===== config.mk =====
export PLATFORM = ihp-sg13g2
export DESIGN_NAME = mips_trace_capture
export DESIGN_NICKNAME = d
export VERILOG_FILES = /design/src/rtl/mips_trace_capture.sv
export SDC_FILE = /design/constraint.sdc
export NUM_CORES = 1
export LEC_CHECK = 0
export ABC_AREA = 0
export CAP_MARGIN = 30
export CORE_ASPECT_RATIO = 1.5
export CORE_MARGIN = 30
export CORE_UTILIZATION = 50
export DETAILED_ROUTE_END_ITERATION = 8
export DONT_BUFFER_PORTS = 1
export PLACE_DENSITY = 0.78
export SYNTH_ARGS = -nofsm -noshare
export SYNTH_HDL_FRONTEND = slang
export SYNTH_SLANG_ARGS = --single-unit

===== constraint.sdc =====
create_clock -name clk -period 1.29 [get_ports clk]
set_input_delay 0.1935 -clock clk [delete_from_list [all_inputs] [get_ports clk]]
set_output_delay 0.1935 -clock clk [all_outputs]
set_load 0.01 [all_outputs]

===== src/rtl/mips_trace_capture.sv =====
// mips_trace_capture
// Commit-trace monitor for the single-cycle MIPS core debug outputs.
// Every architectural side effect (writeback to a non-zero register, or a
// data-memory store) is queued in a small FIFO. Queued events leave on a
// 32-bit valid/ready stream as 3-word records: header, PC, value.
// Events lost to a full FIFO are counted. The count is reported in the
// header of the next record that is popped.
//
// Ports:
//   clk         sole clock, rising edge
//   reset       synchronous, active-high
//   enable      capture enable (draining continues while low)
//   pc_out      PC of the instruction in the current cycle
//   reg_write   register writeback this cycle
//   write_reg   destination register index
//   write_data  writeback value
//   mem_write   store this cycle
//   alu_result  store address when mem_write=1
//   out_valid   out_data holds a valid record word (registered)
//   out_ready   consumer accepts the word
//   out_data    record word (registered)
//   fifo_count  current FIFO occupancy
module mips_trace_capture #(
   parameter int DEPTH = 8
) (
   input  logic                     clk,
   input  logic                     reset,
   input  logic                     enable,
   input  logic [31:0]              pc_out,
   input  logic                     reg_write,
   input  logic [4:0]               write_reg,
   input  logic [31:0]              write_data,
   input  logic                     mem_write,
   input  logic [31:0]              alu_result,
   output logic                     out_valid,
   input  logic                     out_ready,
   output logic [31:0]              out_data,
   output logic [$clog2(DEPTH):0]   fifo_count
);

   localparam int AW = $clog2(DEPTH);
   localparam int CW = AW + 1;
   localparam logic [CW-1:0] FULL_CNT = CW'(DEPTH);

   typedef enum logic [1:0] {S_IDLE, S_HDR, S_PC, S_VAL} state_t;

   function automatic logic [7:0] sat_inc8(input logic [7:0] v);
      return (v == 8'hFF) ? v : v + 8'd1;
   endfunction

   // FIFO storage (data only, never reset; pointers/count qualify it)
   logic          r_mem_type [DEPTH];
   logic [4:0]    r_mem_reg  [DEPTH];
   logic [7:0]    r_mem_seq  [DEPTH];
   logic [31:0]   r_mem_pc   [DEPTH];
   logic [31:0]   r_mem_val  [DEPTH];

   logic [AW-1:0] r_wptr;
   logic [AW-1:0] r_rptr;
   logic [CW-1:0] r_count;
   logic [7:0]    r_seq;
   logic [7:0]    r_drop;

   state_t        r_state;
   state_t        w_state_nxt;
   logic          r_out_valid;
   logic [31:0]   r_out_data;
   logic [31:0]   r_cur_pc;
   logic [31:0]   r_cur_val;

   logic          w_reg_evt;
   logic          w_st_evt;
   logic          w_evt;
   logic          w_full;
   logic          w_empty;
   logic          w_push;
   logic          w_drop;
   logic          w_pop;
   logic          w_xfer;
   logic          w_load_hdr;
   logic          w_load_pc;
   logic          w_load_val;
   logic          w_clr_valid;
   logic [31:0]   w_hdr;

   // ---- capture side: qualify events, reg writeback wins over a store
   assign w_reg_evt = enable & reg_write & (write_reg != 5'd0);
   assign w_st_evt  = enable & mem_write & ~w_reg_evt;
   assign w_evt     = w_reg_evt | w_st_evt;
   assign w_full    = (r_count == FULL_CNT);
   assign w_empty   = (r_count == '0);
   // Fullness is judged on the registered count, so a same-cycle pop does
   // not make room for a push.
   assign w_push    = w_evt & ~w_full;
   assign w_drop    = w_evt & w_full;

   always_ff @(posedge clk) begin
      if (w_push) begin
         r_mem_type[r_wptr] <= w_st_evt;
         r_mem_reg[r_wptr]  <= w_reg_evt ? write_reg : 5'd0;
         r_mem_seq[r_wptr]  <= r_seq;
         r_mem_pc[r_wptr]   <= pc_out;
         r_mem_val[r_wptr]  <= w_reg_evt ? write_data : alu_result;
      end
   end

   always_ff @(posedge clk) begin
      if (reset) begin
         r_wptr  <= '0;
         r_rptr  <= '0;
         r_count <= '0;
         r_seq   <= 8'd0;
         r_drop  <= 8'd0;
      end else begin
         if (w_push) begin
            r_wptr <= r_wptr + 1'b1;
            r_seq  <= r_seq + 8'd1;
         end
         if (w_pop) begin
            r_rptr <= r_rptr + 1'b1;
         end
         case ({w_push, w_pop})
            2'b10:   r_count <= r_count + 1'b1;
            2'b01:   r_count <= r_count - 1'b1;
            default: r_count <= r_count;
         endcase
         // The pop hands the drop count to the outgoing header; a drop in
         // the same cycle belongs to the next header.
         if (w_pop) begin
            r_drop <= w_drop ? 8'd1 : 8'd0;
         end else if (w_drop) begin
            r_drop <= sat_inc8(r_drop);
         end
      end
   end

   // ---- serializer: header built from the FIFO head at pop time
   assign w_hdr = {4'hA, r_mem_type[r_rptr], r_mem_reg[r_rptr],
                   r_mem_seq[r_rptr], r_drop, 6'd0};
   assign w_xfer = r_out_valid & out_ready;

   always_ff @(posedge clk) begin
      if (reset) begin
         r_state <= S_IDLE;
      end else begin
         r_state <= w_state_nxt;
      end
   end

   always_comb begin
      w_state_nxt = r_state;
      w_pop       = 1'b0;
      w_load_hdr  = 1'b0;
      w_load_pc   = 1'b0;
      w_load_val  = 1'b0;
      w_clr_valid = 1'b0;
      case (r_state)
         S_IDLE: begin
            if (!w_empty) begin
               w_pop       = 1'b1;
               w_load_hdr  = 1'b1;
               w_state_nxt = S_HDR;
            end
         end
         S_HDR: begin
            if (w_xfer) begin
               w_load_pc   = 1'b1;
               w_state_nxt = S_PC;
            end
         end
         S_PC: begin
            if (w_xfer) begin
               w_load_val  = 1'b1;
               w_state_nxt = S_VAL;
            end
         end
         S_VAL: begin
            if (w_xfer) begin
               // Chain straight into the next record when one is waiting.
               if (!w_empty) begin
                  w_pop       = 1'b1;
                  w_load_hdr  = 1'b1;
                  w_state_nxt = S_HDR;
               end else begin
                  w_clr_valid = 1'b1;
                  w_state_nxt = S_IDLE;
               end
            end
         end
         default: w_state_nxt = S_IDLE;
      endcase
   end

   always_ff @(posedge clk) begin
      if (reset) begin
         r_out_valid <= 1'b0;
         r_out_data  <= 32'd0;
      end else begin
         if (w_load_hdr) begin
            r_out_valid <= 1'b1;
            r_out_data  <= w_hdr;
         end else if (w_load_pc) begin
            r_out_data  <= r_cur_pc;
         end else if (w_load_val) begin
            r_out_data  <= r_cur_val;
         end else if (w_clr_valid) begin
            r_out_valid <= 1'b0;
         end
      end
   end

   // The popped entry leaves the FIFO, so its PC/value words are held here.
   always_ff @(posedge clk) begin
      if (w_pop) begin
         r_cur_pc  <= r_mem_pc[r_rptr];
         r_cur_val <= r_mem_val[r_rptr];
      end
   end

   assign out_valid  = r_out_valid;
   assign out_data   = r_out_data;
   assign fifo_count = r_count;

endmodule


==> impl_results.md <==
* CP Class: reg2reg
* Seq cells post-synth at about 750
* Violated checks: fanout limit, setup timing
* Final period utilization at 110%
* Clk pwr share at between 20% and 30%
* Hold Path Origin: out_ready
* Synth Flop Type: dfrbpq_1
* Crit start category: flop
* Metal4 routed WL at 6180 µm
* Synthesis Warnings at 1
* Setup TNS Final at -3980 ps
* Sw Share at a little over a fifth
* R2r endpoint: r_mem_val[5][18]
* FF-to-FF path depth at 10
* Die area at roughly 0.18 mm²
* Global placer's final weighted congestion at roughly 0.5
* WP data arrival at 1590 ps
* Die width at approximately 350 µm
* Fill count at approximately 5500
* XOR/XNOR share of the synthesized area at less than 1%
* Pre-CTS setup slack at -457 ps
* Layout Cells excl Fill at about 3900
* Netlist cell types at 36
* Setup violations, final at 175
* Simple-gate share of the synthesized area at under 10%
* Clock tree buffer depth at 3
* Post-DP HPWL at slightly above 90000 µm
* Starting Density at 50.2%
* Post-Syn Instances at between 2000 and 3000
* Worst hold slack at 61.8 ps
* Post-Syn Area at 0.0643 mm²
* Layout net count at around 4000
* Placed instance count at 3694
* Share of cells above drive strength 1 at 17.6%
* Hold Path Depth at 3
* Clk_skew at 7.39 ps
* Iter 0 DRT Violations at 1573
* Sequential share of the synthesized area at 57.3%
* Top-level port count at 144
* Root Buffer: buf_16
* Area contributors post-synth: dfrbpq_1, mux2_1, mux4_1
* Worst-path clk slew at around 20 ps
* Slew margin rel. at about four fifths
* Max-fanout violation count at 2
* Power Internal at about 59000 µW
* CTS tree: done
* Compound-cell area share of the yosys netlist at under 10%
* Metal3 WL at between 50000 and 60000 µm
* Critical Path Max Stage Delay at approximately 190 ps
* Fmax at 707 MHz
* Slowest-stage cell, CP: dfrbpq_2
* Post-synthesis mux area share at slightly below 20%
* DRT Metal2 WL at 77000 µm
* Post-synth top area share at 57.3%
* Pre-Repair DR Iteration Count at 5
* Vias in the first global route at 23700
* CP Capture Type: flop
* IO Port Bufs at 0
* CTS Buf Count at ~110
* R2R Setup Slk at -120 ps
* Largest family of logic cells by synthesized area: multiplexers
* Top layer in use: Metal5
* PwrDens at about 900 mW/mm²
* Status: finished, violations left
* Final worst path period need at between 1000 and 1500 ps
* Biggest regs: r_mem_pc: 256 flops, r_mem_val: 256 flops, r_mem_seq: 64 flops
* Sink Count at approximately 750
* Hold endpoint: out_valid
* WL per Instance at between 30 and 40 µm
* Largest area contributor in the netlist: dfrbpq_1
* Total number of vias at 24300
* Worst path required time at ~1500 ps
* Initial antenna violation count at 0
* Max cap viols at 0
* Crit Path Max Fanout at 8
* Worst-Skew Late Latency at around 340 ps
* Row count at about 120
* Cell chain of the critical path: nor3_2 > a21oi_2 > buf_8 > buf_2 > nand4_1 > buf_4 > buf_16 > buf_8 > buf_2 > o21ai_1
* Final WL at 134000 µm
* First-pass GRT wire length at roughly 180000 µm
* RSZ-0062 raised after global routing: yes
* DRT antenna net count at 0
* Core area at 0.128 mm²
* Overflow after GRT at 0
* Worst-Margin Slew at about 520 ps
* Final hold viol count at 0
* Slew Limit Fails at 0
* H-tree levels at 4
* Antenna cells at 0
* # Taps at 0
* Drt via density at just over 6
* Sw Pwr at 15800 µW
* Peak supply drop at 15500 µV
* R2r startpoint: fifo_count[0]
* Area grow syn2layout at 27.7%
* Post-Route Utilization at between 60 and 70%
* Comb power frac at 21.7%
* Post-route setup slack at -125 ps
* Largest net degree at the start of global routing at 51
* P_leak at approximately 3.6 µW
* Seq pwr share at between 50% and 60%
* Die height at between 400 and 500 µm
* Remaining DRCs at 0
* Avg Inst Size Synth at 23.0 µm²
* GR Util All Layers at roughly 8.9%
* Worst hold-check path type: in2reg
through the flow:
step	instance area (µm²)	power, µW
2_1_floorplan	69800	50700
6_report	82100	75200
5_1_grt	82100	77300
4_1_cts	78800	74100
3_3_place_gp	72000	53900
3_5_place_dp	72000	54300
per-layer routing:
| layer | up-vias | GRT usage (%) |
|---|---|---|
| Metal1 | 12100 | - |
| Metal2 | 11500 | 24.1 |
| Metal3 | 713 | 12.6 |
| Metal4 | 8 | 0.0855 |
| Metal5 | - | 0 |
how the worst max path moves through the flow:
stage / slack [ps] / endpoint / from / depth (start not counted)
finish: -120 / r_mem_val[5][18] / fifo_count[0] / 10
global route: -220 / r_mem_val[5][18] / fifo_count[0] / 10
CTS: -20 / r_mem_val[1][10] / fifo_count[2] / 11
detailed placement: -460 / r_mem_pc[4][15] / reg_write / 7
global placement: -440 / r_mem_pc[4][16] / reg_write / 7
floorplan: 20 / r_mem_pc[4][10] / fifo_count[0] / 10
cells by family (layout without fill, tap and decap cells):
family                 after synthesis  in the layout
flip-flops                         752            752
AND/OR/NAND/NOR                    648            648
AO/OA/AOI/OAI                      539            539
multiplexers                       517            517
buffers and inverters              322            687
XOR/XNOR                            19             19
other                                1            752
layout by cell type (no fill, tap or decap), types with 8 or more instances in the layout:
master / n
buf_4: 52
buf_2: 101
nor2b_1: 97
dlygate4sd3_1: 34
nand3_1: 13
tiehi: 752
o21ai_1: 400
dfrbpq_2: 8
buf_1: 134
nand4_1: 16
mux4_1: 156
xor2_1: 16
a22oi_1: 11
nand2b_1: 11
mux2_1: 361
nand2_1: 279
buf_16: 210
and2_1: 8
a21oi_2: 21
nand2_2: 107
a21oi_1: 104
nor3_1: 10
dfrbpq_1: 744
nor2_1: 52
buf_8: 148
nor4_2: 10
nor2_2: 21
synthesized netlist by cell type (4+ instances only):
master,instances
a21oi_1,122
a22oi_1,11
and2_1,8
and3_1,4
and4_1,4
buf_1,87
buf_16,15
buf_2,82
buf_4,81
buf_8,49
dfrbpq_1,752
inv_1,7
mux2_1,361
mux4_1,156
nand2_1,385
nand2b_1,11
nand3_1,13
nand4_1,16
nor2_1,54
nor2_2,19
nor2b_1,101
nor3_1,10
nor4_2,10
o21ai_1,400
or2_1,4
or3_1,4
xor2_1,16
timing repair:
item | in CTS | in global routing
pin swaps | 12 | 56
resized for setup | 98 | 331
endpoints found under the hold margin | 301 | 46
setup buffers | 24 | 55
endpoints found under the setup margin | 688 | 675
hold buffers | 33 | 2
power groups by stage:
stage	clock network (µW)	logic (µW)	registers (µW)
finish	19500	16300	39400
global route	20300	17300	39700
detailed placement	0	14800	39500
global placement	0	14500	39400
floorplan	0	12000	38600
CTS	19500	15300	39300
final cells by class:
cell class	count	area (µm²)	area share [%]
Sequential cell	752	36900	44.9
Multi-Input combinational cell	1723	23600	28.7
Timing Repair Buffer	566	11100	13.5
Tie cell	752	5460	6.64
Clock buffer	113	5130	6.24
Inverter	8	45.4	0.0552
critical path: cells and delay by family (launching register included):
kind	cells	cell delay, ps
AO/OA/AOI/OAI	2	240
buffers and inverters	6	600
AND/OR/NAND/NOR	2	210
flip-flops	1	190
(Power assumes the default switching activity.)
